==> src/rtl/shift_rows_stream.sv <==
// Byte-serial AES ShiftRows with two ping-pong 16-byte block buffers.
// One buffer fills while the other drains, giving one byte per clock.
module shift_rows_stream (
   input  logic       clk,
   input  logic       rst,
   input  logic       clr,
   input  logic       in_valid,
   output logic       in_ready,
   input  logic [7:0] in_data,
   output logic       out_valid,
   input  logic       out_ready,
   output logic [7:0] out_data,
   output logic       out_last
);

   logic [1:0] full_q, full_d;
   logic       wr_sel_q, wr_sel_d;
   logic       rd_sel_q, rd_sel_d;
   logic [3:0] wr_cnt_q, wr_cnt_d;
   logic [3:0] rd_cnt_q, rd_cnt_d;
   logic [7:0] mem_q [2][16];
   logic       wr_fire;
   logic       rd_fire;
   logic [1:0] src_col;
   logic [3:0] src_idx;

   assign in_ready  = !full_q[wr_sel_q];
   assign out_valid = full_q[rd_sel_q];
   assign wr_fire   = in_valid && in_ready && !clr;
   assign rd_fire   = out_valid && out_ready && !clr;

   // rd_cnt = 4c+r; the 2-bit add wraps the source column mod 4
   assign src_col  = rd_cnt_q[3:2] + rd_cnt_q[1:0];
   assign src_idx  = {src_col, rd_cnt_q[1:0]};
   assign out_data = out_valid ? mem_q[rd_sel_q][src_idx] : 8'h00;
   assign out_last = out_valid && (rd_cnt_q == 4'd15);

   always_comb begin
      full_d   = full_q;
      wr_sel_d = wr_sel_q;
      rd_sel_d = rd_sel_q;
      wr_cnt_d = wr_cnt_q;
      rd_cnt_d = rd_cnt_q;
      if (clr) begin
         full_d   = 2'b00;
         wr_sel_d = 1'b0;
         rd_sel_d = 1'b0;
         wr_cnt_d = 4'd0;
         rd_cnt_d = 4'd0;
      end else begin
         if (wr_fire) begin
            wr_cnt_d = wr_cnt_q + 4'd1;
            if (wr_cnt_q == 4'd15) begin
               full_d[wr_sel_q] = 1'b1;
               wr_sel_d         = !wr_sel_q;
            end
         end
         // never the same buffer as the write side when it completes
         if (rd_fire) begin
            rd_cnt_d = rd_cnt_q + 4'd1;
            if (rd_cnt_q == 4'd15) begin
               full_d[rd_sel_q] = 1'b0;
               rd_sel_d         = !rd_sel_q;
            end
         end
      end
   end

   always_ff @(posedge clk or posedge rst) begin
      if (rst) begin
         full_q   <= 2'b00;
         wr_sel_q <= 1'b0;
         rd_sel_q <= 1'b0;
         wr_cnt_q <= 4'd0;
         rd_cnt_q <= 4'd0;
      end else begin
         full_q   <= full_d;
         wr_sel_q <= wr_sel_d;
         rd_sel_q <= rd_sel_d;
         wr_cnt_q <= wr_cnt_d;
         rd_cnt_q <= rd_cnt_d;
      end
   end

   // Block storage carries no reset; only the control state is cleared
   always_ff @(posedge clk) begin
      if (wr_fire) begin
         mem_q[wr_sel_q][wr_cnt_q] <= in_data;
      end
   end

endmodule

==> config.mk <==
export PLATFORM = asap7
export DESIGN_NAME = shift_rows_stream
export DESIGN_NICKNAME = d
export VERILOG_FILES = /design/src/rtl/shift_rows_stream.sv
export SDC_FILE = /design/constraint.sdc
export NUM_CORES = 1
export LEC_CHECK = 0
export ABC_AREA = 1
export BUFFER_PORTS_ARGS = -buffer_cell BUFx2_ASAP7_75t_R
export CELL_PAD_IN_SITES_DETAIL_PLACEMENT = 0
export CELL_PAD_IN_SITES_GLOBAL_PLACEMENT = 1
export CORE_MARGIN = 1
export CORE_UTILIZATION = 50
export CORNER = WC
export CTS_CLUSTER_SIZE = 40
export DETAILED_ROUTE_END_ITERATION = 10
export PLACE_DENSITY_LB_ADDON = 0.1
export SYNTH_ARGS = -nofsm -noshare
export SYNTH_HDL_FRONTEND = slang
export SYNTH_SLANG_ARGS = --single-unit
==> constraint.sdc <==
# times in ps, capacitances in fF
create_clock -name clk -period 542 [get_ports clk]
set_input_delay 27.1 -clock clk [delete_from_list [all_inputs] [get_ports clk]]
set_output_delay 27.1 -clock clk [all_outputs]
set_load 1 [all_outputs]
== Yosys cells after proc, flatten, opt, wreduce, memory -nomap -nowiden ==
Memories as Yosys holds them, arrays and structs flattened.
Index checks and enable logic that the tools add are counted.
W data, S select, Z words.

* Add/subtract/negate cells: 3
* Magnitude comparators: 7
* Equality and inequality tests: 2
* Mux-type cells: 32
* Bitwise gates (word level): 5
* Reductions and logical operators: 18

{| class="wikitable"
|+ Operators by type and width
! kind !! count
|-
| $mux W128 || 1
|-
| $bmux W8 S4 || 1
|-
| $demux W8 S4 || 1
|-
| $mux W8 || 4
|-
| $mux W4 || 4
|-
| $mux W1 || 13
|-
| $mux W2 || 6
|-
| $ge A5 B5 Y1 const B || 2
|-
| $not A4 Y5 || 2
|-
| $add A4 B1 Y4 const B || 2
|-
| $eq A4 B4 Y1 const B || 2
|-
| $logic_and A1 B1 Y1 || 8
|-
| $reduce_bool A2 Y1 || 4
|-
| $lt A5 B1 Y1 const B || 1
|-
| $logic_not A1 Y1 || 4
|-
| $lt A1 B2 Y1 const B || 2
|-
| $reduce_and A2 Y1 || 2
|-
| $add A2 B2 Y2 || 1
|-
| $and A2 B2 Y2 || 1
|-
| $demux W1 S1 || 2
|-
| $ge A1 B1 Y1 const B || 2
|-
| $not A2 Y2 || 1
|-
| $or A2 B2 Y2 || 1
|}

* Register bits: 12
* Memory bits (writable): 256
* Bits of input ports: 13
* Output and inout bits: 11
* Logic and storage cells: 73
* Memories kept: 1

{| class="wikitable"
|+ Memory list
! name !! words !! bits a word !! read ports !! clocked after memory_dff !! wr ports !! RTL line !! text
|-
| mem_q || 2 || 128 || 1 || 0 || 1 || 21 || <nowiki>logic [7:0] mem_q [2][16];</nowiki>
|}

== Depth between registers and ports, before layout ==
Gate-level depths: netlist of run 1.

* Word-level depth: 12
* Depth in mapped cells: 10
* Mapped depth without buffers: 7

== Least setup slack after synthesis of run 1 ==
Ideal clock, no wire load.

* Path kind: register to register
* From: register wr_sel_q
* To: register full_q[0]
* Setup time: 38.6 ps
* Data arrival time: 458.1 ps
* Required time: 503.4 ps
* Slack: 45.2 ps
* Cell stages (with the launch flop): 9
* Buffers on the path: 2
* Period minus slack after synthesis: 496.8 ps
* Cell sequence: DFFASRHQNx1 -> INVx2 -> NAND2x1 -> AOI21x1 -> NAND2x1 -> OR3x1 -> BUFx3 -> BUFx4f -> AOI22x1

* Cells in the longest elaborated chain, start to end: 12
* Elaborated cells on any way between the ends: 18
* Those cells by class: order compare: 2; mux: 10; bitwise: 2; reduce/logical: 4

{| class="wikitable"
|+ RTL lines
! element !! RTL line !! text
|-
| start, declared || 17 || <nowiki>logic wr_sel_q, wr_sel_d;</nowiki>
|-
| start signal, assigned || 78 || <nowiki>wr_sel_q <= wr_sel_d;</nowiki>
|-
| $lt A1 B2 Y1 (implied by the code) or $ge A1 B1 Y1 (tied branches) || 54 || <nowiki>full_d[wr_sel_q] = 1'b1;</nowiki>
|-
| $logic_and A1 B1 Y1 (implied by the code) || 54 ||
|-
| $mux W1 (implied by the code) || 54 ||
|-
| $demux W1 S1 || 54 ||
|-
| $or A2 B2 Y2 (no source line) || -- ||
|-
| $mux W2 || 53 || <nowiki>if (wr_cnt_q == 4'd15) begin</nowiki>
|-
| $mux W2 * || 51 || <nowiki>if (wr_fire) begin</nowiki>
|-
| $mux W2 * || 44 || <nowiki>if (clr) begin</nowiki>
|-
| $and A2 B2 Y2 (no source line) || -- ||
|-
| $mux W2 || 61 || <nowiki>if (rd_cnt_q == 4'd15) begin</nowiki>
|-
| $mux W2 * || 59 || <nowiki>if (rd_fire) begin</nowiki>
|-
| $mux W2 * || 44 ||
|-
| named net full_d[0] || 16 || <nowiki>logic [1:0] full_q, full_d;</nowiki>
|-
| end signal, assigned || 77 || <nowiki>full_q <= full_d;</nowiki>
|-
| end, declared || 16 ||
|}

Mark *: on every way through the listed nets, which the timed path passes. The rest lies on a longest branch. The select of a mux whose other input is x is not followed.
A chain may end at the register's enable or synchronous reset.

== Worst setup path after layout of run 1 ==
* From: register rd_cnt_q[0]
* To: output port out_data[6]

* Cells in the longest elaborated chain, start to end: 6

{| class="wikitable"
|+ RTL lines
! element !! RTL line !! text
|-
| start, declared || 20 || <nowiki>logic [3:0] rd_cnt_q, rd_cnt_d;</nowiki>
|-
| start signal, assigned || 81 || <nowiki>rd_cnt_q <= rd_cnt_d;</nowiki>
|-
| $add A2 B2 Y2 || 33 || <nowiki>assign src_col = rd_cnt_q[3:2] + rd_cnt_q[1:0];</nowiki>
|-
| $not A4 Y5 (implied by the code) * || 35 || <nowiki>assign out_data = out_valid ? mem_q[rd_sel_q][src_idx] : 8'h00;</nowiki>
|-
| $bmux W8 S4 * || 35 ||
|-
| $mux W8 (implied by the code) * (2 in a row) || 35 ||
|-
| $mux W8 * || 35 ||
|-
| end, declared || 12 || <nowiki>output logic [7:0] out_data,</nowiki>
|}

Every way passes the cells marked *; elsewhere a longest branch is shown, timed or not. The select of a mux whose other input is x is not followed.

==> results.sh, run 1 <==
export IMPL_report_final_slew_viol_count=0
export IMPL_yosysUniqueCellTypes=31
export IMPL_cts_sinks=268
export IMPL_whs_ps=9.10
export IMPL_core_um2=445
export IMPL_ir_drop_mv=2.00
export IMPL_fin_ws_ps=-62.2
export IMPL_die_x_um=23.1
export IMPL_vias=14314
export IMPL_h_tree_depth=2
export IMPL_final_common_cell="OAI21x1"
export IMPL_numPortBuffers=23
export IMPL_p_per_area_nw_per_um2=4270
export IMPL_ant_nets=0
export IMPL_io_pins=24
export IMPL_dp_hpwl_um=3380
export IMPL_drc_errors=0
export IMPL_die_area_um2=536
export IMPL_drt_total_wl_um=5140
export IMPL_yosysSeqAreaShare_pct=35.4
export IMPL_p_leak_nw=3050
export IMPL_wl_m4_um=368
export IMPL_violations="negative setup slack"
export IMPL_crit_fanout=7
export IMPL_drt_iter0_drc=223
export IMPL_synth_top_area_share_pct=33.4
export IMPL_clkTransAtPathRegs_ps=22
export IMPL_finalClockSkew_ps=11.0
export IMPL_grt_pass1_wl_um=7650
export IMPL_worst_pin_slew_ps=268
export IMPL_ff2ff_setup_slack_ps=22
export IMPL_cp_required_ps=515
export IMPL_worstHoldEndpoint="mem_q[0][5]"
export IMPL_cap_violations=0
export IMPL_grt_overflow=0
export IMPL_startpoint_type="flip-flop"
export IMPL_dieHeight_um=23.1
export IMPL_clockBufferDepth=3
export IMPL_wl_per_cell_um=2.90
export IMPL_slew_headroom_pct=16.3
export IMPL_crit_path_top_delay_cell="DFFASRHQNx1"
export IMPL_grt_pass1_vias=12707
export IMPL_worst_setup_path_type="flip-flop to output port"
export IMPL_globalplace_congestion=0.559
export IMPL_crit_chain="BUFx6f, XOR2x2, BUFx4f, OAI21x1, OAI21x1, OAI21x1, NOR2x1, NOR2x1, BUFx2"
export IMPL_hold_path_class="primary input to flip-flop"
export IMPL_m2_length_um=2100
export IMPL_r2r_end="mem_q[0][35]"
export IMPL_via_per_inst=8.07
export IMPL_clk_latency_ps=146
export IMPL_avgSynthCellArea_um2=0.145
export IMPL_layout_drive_gt1_share_pct=21.2
export IMPL_setup_viol=8
export IMPL_worstReg2RegStart="wr_sel_q"
export IMPL_max_stage_delay_ps=92
export IMPL_clock_fmax_ghz=1.66
export IMPL_status="finished with violations"
export IMPL_path_common_cell="OAI21x1"
export IMPL_dr_pass1_iters=3
export IMPL_grtUsageTotal_pct=11.6
export IMPL_antenna_cells=0
export IMPL_finalHoldViolations=0
export IMPL_netlist_top_cells_area="DFFHQNx1, OAI21x1, NAND3x1"
export IMPL_rr_worst_depth=5
export IMPL_finalSetupTns_ps=-442
export IMPL_synth_top_area_cell="DFFHQNx1"
export IMPL_synth_seq_cells=268
export IMPL_rsz0062_at_grt="yes"
export IMPL_yosysWarnings=1
export IMPL_num_rows=78
export IMPL_holdPathStages=3
export IMPL_finish_instance_area_um2=241
export IMPL_cts_tree="done"
export IMPL_area_growth_pct=7.68
export IMPL_start_util_pct=50.3
export IMPL_endpoint_kind="output port"
export IMPL_placed_cell_area_um2=225
export IMPL_cts_root_buf="BUFx4"
export IMPL_pre_cts_ws_ps=-53.5
export IMPL_synthCells=1543
export IMPL_cts_made_buffers=37
export IMPL_wl_m3_um=2570
export IMPL_finalCritPeriodShare_pct=111
export IMPL_syn_area_um2=224
export IMPL_min_from="in_data[5]"
export IMPL_arrival_ps=577
export IMPL_final_cell_mix="OAI21x1, DFFHQNx1, NAND3x1"
export IMPL_grt_max_degree=55
export IMPL_layout_nets=1611
export IMPL_post_route_min_period_ps=604
[area by class of cell]
| cell class | count | area (um^2) |
|---|---|---|
| well taps | 156 | 4.55 |
| tie cells | 12 | 0.525 |
| clock inverters | 1 | 0.0729 |
| repair buffers | 143 | 14.9 |
| clock buffers | 57 | 8.91 |
| flip-flops and latches | 268 | 79.2 |
| multi-input cells | 1059 | 129 |
| repair inverters | 1 | 0.0583 |
| fillers | 2272 | 204 |
| inverters | 76 | 3.54 |
[sequential cells by signal (all words and copies together) (netlist names)]
register and count:
wr_cnt_q 4, wr_sel_q 1, mem_q 256, rd_cnt_q 4
rd_sel_q 1, full_q 2
[metal layers]
layer  track usage [%]  vias to the layer above  part of all wire [%]
M1                   -                     5367                     -
M2                28.7                     8245                    41
M3                23.5                      626                    50
M4                2.35                       76                   7.2
M5                1.84                        0                   1.9
M6                   0                        0                     0
M7                   0                        -                     0
[worst max path at each step]
stage,start,to
2_1_floorplan,wr_sel_q,full_q[0]
3_3_place_gp,wr_sel_q,mem_q[1][108]
3_5_place_dp,wr_sel_q,mem_q[1][108]
4_1_cts,rd_sel_q,out_data[2]
5_1_grt,rd_cnt_q[0],out_data[5]
6_report,rd_cnt_q[0],out_data[6]
[through the flow]
step | instances | utilization [%] | power, mW
finish | 1773 | 54.1 | 1.03
global route | 1773 | 54.1 | 1.06
CTS | 1768 | 53.9 | 1.03
detailed placement | 1668 | 50.7 | 0.627
global placement | 1668 | 50.7 | 0.626
floorplan | 1554 | - | 0.613
[where the power goes]
part           leakage, nW  switching [mW]  internal (mW)
sequential             861          0.0198          0.496
clock                  166           0.169          0.243
combinational         2020          0.0556         0.0415
[synthesized netlist by cell type]
| library cell | count |
|---|---|
| OR3x1 | 2 |
| NAND3x1 | 240 |
| BUFx4f | 1 |
| NOR2x2 | 15 |
| AOI211x1 | 20 |
| BUFx4 | 6 |
| NAND2x1 | 71 |
| DFFHQNx1 | 256 |
| INVx1 | 74 |
| OAI21x1 | 378 |
| BUFx5 | 8 |
| TIEHIx1 | 1 |
| AO21x1 | 42 |
| OA21x2 | 4 |
| BUFx3 | 17 |
| AOI221x1 | 5 |
| NAND3x2 | 4 |
| INVx2 | 2 |
| NOR2x1 | 56 |
| AOI22x1 | 1 |
| OR2x2 | 1 |
| AND3x1 | 3 |
| DFFASRHQNx1 | 12 |
| AO32x1 | 3 |
| AND2x2 | 107 |
| XOR2x2 | 3 |
| NOR3x1 | 1 |
| BUFx6f | 17 |
| XNOR2x2 | 1 |
| AOI21x1 | 102 |
| BUFx2 | 90 |
[worst max-delay path, delay by kind of cell (launching register included)]
family | cells | cell delay, ps
AO/OA/AOI/OAI | 3 | 87
XOR/XNOR | 1 | 73
buffers and inverters | 3 | 123
AND/OR/NAND/NOR | 2 | 49
flip-flops | 1 | 92
[repair_timing]
item / 4_1_cts / 5_1_grt
hold buffers: 28 / 1
gates resized for setup: 50 / 18
setup buffers: 12 / 3
gates cloned: 2 / 1
endpoints found under the hold margin: 60 / 3
endpoints found under the setup margin: 245 / 144
pin swaps: 7 / 12
[cells by family (layout without fill, tap and decap cells)]
logic type | count (synthesis) | count (layout) | share of synthesized area [%]
xor gates and xnor gates | 4 | 4 | 0.287
buffers and inverters | 215 | 278 | 6.95
AOI/OAI and AO/OA | 555 | 555 | 29.1
and+or+nand+nor | 500 | 500 | 28.2
DFF | 268 | 268 | 35.4
other | 1 | 12 | 0.0196
No activity file was read; power rests on OpenSTA's default activity.
==> run 2, diff against run 1 <==
clock period = 630 ps   (was 542 ps; I/O delays follow)
==> run 2 against run 1 <==
The flow now finishes without violations. Hold slack better by 2.7 ps. Die area stayed put. Global-route usage is 0.088 points lower. Sequential share of layout area is 0.43 points higher. Worst setup slack better by 80 ps. Clock-buffer cell count is 4 higher. Highest routed layer unchanged. Clock skew is 2.6 ps lower. Clock power is 15% lower. Largest power group unchanged. Core utilization is 0.70 points lower. Wire length hardly changed. First-iteration DRC count stayed put.
==> results.sh, run 2 (synthesized netlist as in run 1, its figures left out) <==
export IMPL_status="complete, no violations"
export IMPL_p_leak_nw=2950
export IMPL_via_per_inst=8.09
export IMPL_largest_reg_flops=256
export IMPL_crit_fanout=12
export IMPL_finalCritPeriodShare_pct=97.2
export IMPL_setup_viol=0
export IMPL_dp_hpwl_um=3270
export IMPL_clk_latency_ps=143
export IMPL_fin_ws_ps=17.7
export IMPL_finalSetupTns_ps=0
export IMPL_vias=14170
export IMPL_layout_drive_gt1_share_pct=20.1
export IMPL_grtUsageTotal_pct=11.5
export IMPL_holdPathStages=3
export IMPL_grt_overflow=0
export IMPL_worstHoldEndpoint="mem_q[1][7]"
export IMPL_cts_made_buffers=37
export IMPL_finalClockSkew_ps=8.38
export IMPL_ir_drop_mv=3.28
export IMPL_numPortBuffers=23
export IMPL_final_cell_count_no_fill=1751
export IMPL_h_tree_depth=2
export IMPL_die_x_um=23.1
export IMPL_drt_iter0_drc=223
export IMPL_wl_m3_um=2560
export IMPL_rr_worst_depth=8
export IMPL_arrival_ps=581
export IMPL_final_cell_mix="OAI21x1, DFFHQNx1, NAND3x1"
export IMPL_wl_per_cell_um=2.93
export IMPL_dieHeight_um=23.1
export IMPL_finish_instance_area_um2=238
export IMPL_wl_m4_um=324
export IMPL_final_util_pct=53.4
export IMPL_clockBufferDepth=3
export IMPL_ff2ff_setup_slack_ps=22
export IMPL_cts_tree="done"
export IMPL_place_inst=1651
export IMPL_worstReg2RegStart="wr_sel_q"
export IMPL_drc_errors=0
export IMPL_report_final_slew_viol_count=0
export IMPL_min_from="in_data[7]"
export IMPL_clock_fmax_ghz=1.63
export IMPL_m2_length_um=2160
export IMPL_layout_nets=1585
export IMPL_core_um2=445
export IMPL_slew_headroom_pct=12.6
export IMPL_r2r_end="mem_q[0][101]"
export IMPL_final_common_cell="OAI21x1"
export IMPL_cap_violations=0
export IMPL_endpoint_kind="output port"
export IMPL_regMostFlops="mem_q"
export IMPL_clkTransAtPathRegs_ps=21
export IMPL_startpoint_type="flip-flop"
export IMPL_num_rows=78
export IMPL_post_route_min_period_ps=612
export IMPL_die_area_um2=536
export IMPL_cts_root_buf="BUFx4"
export IMPL_placed_cell_area_um2=223
export IMPL_whs_ps=11.8
export IMPL_grt_pass1_vias=12530
export IMPL_worst_pin_slew_ps=280
export IMPL_dr_pass1_iters=3
export IMPL_p_total_mw=0.878
export IMPL_area_growth_pct=6.28
export IMPL_grt_max_degree=79
export IMPL_reg_top3="mem_q: 256 flops, rd_cnt_q: 4 flops, wr_cnt_q: 4 flops"
export IMPL_io_pins=24
export IMPL_pre_cts_ws_ps=29.8
export IMPL_antenna_cells=0
export IMPL_hold_path_class="primary input to flip-flop"
export IMPL_cts_sinks=268
export IMPL_finalHoldViolations=0
export IMPL_start_util_pct=50.3
export IMPL_crit_start="rd_cnt_q[0]"
export IMPL_rsz0062_at_grt="yes"
export IMPL_ant_nets=0
export IMPL_p_per_area_nw_per_um2=3700
export IMPL_worst_setup_path_type="flip-flop to output port"
export IMPL_grt_pass1_wl_um=7600
export IMPL_globalplace_congestion=0.553
export IMPL_cp_required_ps=599
export IMPL_drt_total_wl_um=5130
==> run 2: cell type report <==
type | instances | area, um^2
Tap cell | 156 | 4.55
Multi-Input combinational cell | 1059 | 129
Inverter | 76 | 3.59
Clock buffer | 61 | 8.84
Clock inverter | 1 | 0.0729
Timing Repair inverter | 1 | 0.0729
Timing Repair Buffer | 117 | 11.7
Tie cell | 12 | 0.525
Fill cell | 2279 | 207
Sequential cell | 268 | 79.2
==> run 2: metal layers <==
metal / global-route usage (%) / share of wire, %
M2: 28.6 / 42
M3: 23.3 / 50
M4: 1.96 / 6.3
M5: 2.12 / 1.8
M6: 0 / 0
M7: 0 / 0
==> run 2: critical path, cell delays in order (launching register included) <==
cell	delay, ps
DFFASRHQNx1	101
BUFx6f	43
XOR2x2	61
BUFx5	57
AOI221x1	45
NOR2x1	34
NOR2x1	26
NOR2x1	26
BUFx2	34
==> run 2: what timing repair did <==
item                                    CTS  global route
endpoints found under the hold margin    65            13
cloned                                    1             1
setup buffers                             9             3
hold buffers                             22             2
gates resized for setup                  24            48
pin swaps                                 1             9
endpoints found under the setup margin    8            13
==> run 2: how the worst max path moves through the flow <==
stage	end
after floorplan	full_q[0]
after global placement	mem_q[0][96]
after detailed placement	mem_q[0][101]
after CTS	out_data[0]
after global routing	out_data[5]
final	out_data[5]
==> run 2: power by group <==
part           internal, mW  leakage [nW]  switching (mW)
clock network         0.201           160           0.148
logic                0.0354          1930          0.0472
registers             0.426           861          0.0170
==> run 3, diff against run 2 <==
ABC_AREA = default   (was 1)
==> run 3 against run 2 <==
The flow now finishes with violations (negative setup slack). Combinational power grew 25%. Hold slack got worse by 5.9 ps. Worst setup slack got worse by 18 ps. Final area decreased by 19%. Fmax fell by 2.9%. Critical path type unchanged.
==> results.sh, run 3 <==
export IMPL_status="finished with violations"
export IMPL_violations="negative setup slack"
export IMPL_synth_top_area_share_pct=40.9
export IMPL_yosysSeqAreaShare_pct=43.4
export IMPL_startpoint_type="flip-flop"
export IMPL_dieHeight_um=21.1
export IMPL_crit_fanout=7
export IMPL_synthCells=1386
export IMPL_die_x_um=21.1
export IMPL_ys_flop_type="DFFHQNx1"
export IMPL_cts_tree="done"
export IMPL_dp_hpwl_um=2470
export IMPL_finalClockSkew_ps=10.6
export IMPL_grt_max_degree=33
export IMPL_cts_sinks=268
export IMPL_grt_pass1_vias=10449
export IMPL_cap_violations=0
export IMPL_worst_setup_path_type="flip-flop to output port"
export IMPL_via_per_inst=7.85
export IMPL_rsz0062_at_grt="yes"
export IMPL_start_util_pct=50.7
export IMPL_final_cell_mix="AO21x1, DFFHQNx1, NOR2x1"
export IMPL_final_common_cell="AO21x1"
export IMPL_dr_pass1_iters=4
export IMPL_yosysWarnings=1
export IMPL_slew_headroom_pct=21.7
export IMPL_multi_input_area_um2=90.9
export IMPL_ant_nets=0
export IMPL_area_growth_pct=6.03
export IMPL_drt_total_wl_um=4160
export IMPL_finish_instance_area_um2=194
export IMPL_grt_util_m4_pct=2.85
export IMPL_yosysUniqueCellTypes=39
export IMPL_report_final_slew_viol_count=0
export IMPL_hold_path_class="primary input to flip-flop"
export IMPL_p_leak_nw=2670
export IMPL_placed_cell_area_um2=179
export IMPL_post_route_min_period_ps=630
export IMPL_setup_viol=2
export IMPL_layout_nets=1402
export IMPL_layout_drive_gt1_share_pct=30.0
export IMPL_pre_cts_ws_ps=63.8
export IMPL_synth_top_area_cell="DFFHQNx1"
export IMPL_clockBufferDepth=3
export IMPL_drt_iter0_drc=218
export IMPL_arrival_ps=599
export IMPL_endpoint_kind="output port"
export IMPL_crit_path_top_delay_cell="DFFASRHQNx1"
export IMPL_m2_usage_pct=28.4
export IMPL_busiest_layer="M2"
export IMPL_die_area_um2=446
export IMPL_cp_num_buf_inv=3
export IMPL_ir_drop_mv=1.40
export IMPL_cts_root_buf="BUFx4"
export IMPL_reg_top3="mem_q: 256 flops, rd_cnt_q: 4 flops, wr_cnt_q: 4 flops"
export IMPL_cts_made_buffers=36
export IMPL_globalplace_congestion=0.600
export IMPL_finalHoldViolations=0
export IMPL_numPortBuffers=23
export IMPL_avgSynthCellArea_um2=0.132
export IMPL_async_flop_share_pct=4.48
export IMPL_core_um2=360
export IMPL_fill_cells=1906
export IMPL_cp_top_family="compound AO/OA/AOI/OAI gates"
export IMPL_crit_chain="BUFx6f, BUFx16f, OR2x2, OA211x2, AO21x1, OR3x1, OAI21x1, AO22x1, BUFx3"
export IMPL_h_tree_depth=2
export IMPL_io_pins=24
export IMPL_clock_fmax_ghz=1.59
export IMPL_final_cell_count_no_fill=1546
export IMPL_largest_reg_flops=256
export IMPL_max_stage_delay_ps=101
export IMPL_p_per_area_nw_per_um2=4450
export IMPL_grtUsageTotal_pct=11.1
export IMPL_cp_required_ps=599
export IMPL_finalCritPeriodShare_pct=100
export IMPL_regMostFlops="mem_q"
export IMPL_yosysMostFrequentCell="AO21x1"
export IMPL_clk_latency_ps=141
export IMPL_netlist_top_cells_area="DFFHQNx1, AO21x1, NOR2x1"
export IMPL_num_rows=70
export IMPL_synth_seq_cells=268
export IMPL_regArea_um2=79.2
export IMPL_antenna_cells=0
export IMPL_grt_overflow=0
export IMPL_wl_per_cell_um=2.69
export IMPL_grt_pass1_wl_um=6170
export IMPL_gr_usage_m3_pct=20.9
export IMPL_syn_area_um2=183
export IMPL_clkTransAtPathRegs_ps=24
export IMPL_drc_errors=0
export IMPL_place_inst=1447
export IMPL_vias=12138
export IMPL_p_total_mw=0.862
export IMPL_fin_ws_ps=-0.268
export IMPL_synth_commonest_cells="AO21x1, DFFHQNx1, NOR2x1, AND2x2, BUFx2"
export IMPL_worst_pin_slew_ps=251
==> run 3: changes by cell type after synthesis, moves of 15 or more <==
cell | previous run | this run
INVx1 | 74 | 16
AOI21x1 | 102 | 1
OAI21x1 | 378 | 7
AO21x1 | 42 | 332
AND2x2 | 107 | 138
AO22x1 | 0 | 20
AO222x2 | 0 | 18
OA21x2 | 4 | 75
NOR2x1 | 56 | 193
NOR2x2 | 15 | 0
BUFx3 | 17 | 34
NAND3x1 | 240 | 0
AOI211x1 | 20 | 1
==> run 3: worst reg2reg max path, delay by kind of cell (launching register included) <==
kind	cells	stage delay (ps)
compound gates	2	79
flops	1	129
simple gates	3	296
buf+inv	2	67
==> run 3: stage by stage <==
stage / hold WS, ps / util, % / TNS [ps]
2_1_floorplan: 39.3 / - / 0
3_3_place_gp: 81.3 / 49.7 / 0
3_5_place_dp: 81.6 / 49.7 / 0
4_1_cts: 0.864 / 53.5 / 0
5_1_grt: 0.957 / 53.7 / -154
6_report: 5.86 / 53.7 / -0.527
==> run 3: power breakdown <==
| part | switching [mW] | total (mW) | internal [mW] |
|---|---|---|---|
| logic | 0.0395 | 0.106 | 0.0652 |
| registers | 0.0159 | 0.445 | 0.428 |
| clock network | 0.138 | 0.311 | 0.172 |
==> run 3: logic make-up after synthesis <==
logic type             synth area share, %
flip-flops                            43.4
AO/OA/AOI/OAI                         26.0
AND/OR/NAND/NOR                       22.8
XOR/XNOR                             0.703
buffers and inverters                 7.05
other                               0.0240
==> run 3: final cells by class <==
class,instances,share of cell area (%)
clock buffers,54,3.93
repair inverters,2,0.0828
well taps,140,2.11
clock inverters,1,0.0527
multi-input cells,958,47.0
repair buffers,93,5.15
inverters,18,0.527
flip-flops and latches,268,40.9
tie cells,12,0.271
==> run 3: path summary, 6_finish.rpt <==
| kind | start | end | slack (ps) | depth (start not counted) |
|---|---|---|---|---|
| max | rd_sel_q | out_data[7] | -0.3 | 9 |
| min | in_data[5] | mem_q[0][101] | 6 | 2 |
| max reg2reg | wr_sel_q | mem_q[0][22] | 46 | 7 |
| min reg2reg | mem_q[0][99] | mem_q[0][99] | 96 | 2 |
| max in group asynchronous | rst | wr_cnt_q[1] | 577 | 6 |
| min in group asynchronous | rst | full_q[0] | 17 | 6 |
==> run 3: metal layers <==
metal  wire, um  share of wire (%)
M5           83                2.0
M7            0                  0
M2         1820                 44
M3         1890                 45
M4          366                8.8
M6            0                  0
==> run 3: what timing repair did <==
action | 4_1_cts | 5_1_grt
pin swaps | 6 | 9
hold buffers | 13 | 3
setup buffers | 17 | 2
gates cloned | 8 | 2
gates resized for setup | 57 | 11
hold endpoints to repair | 46 | 11
endpoints found under the setup margin | 8 | 8
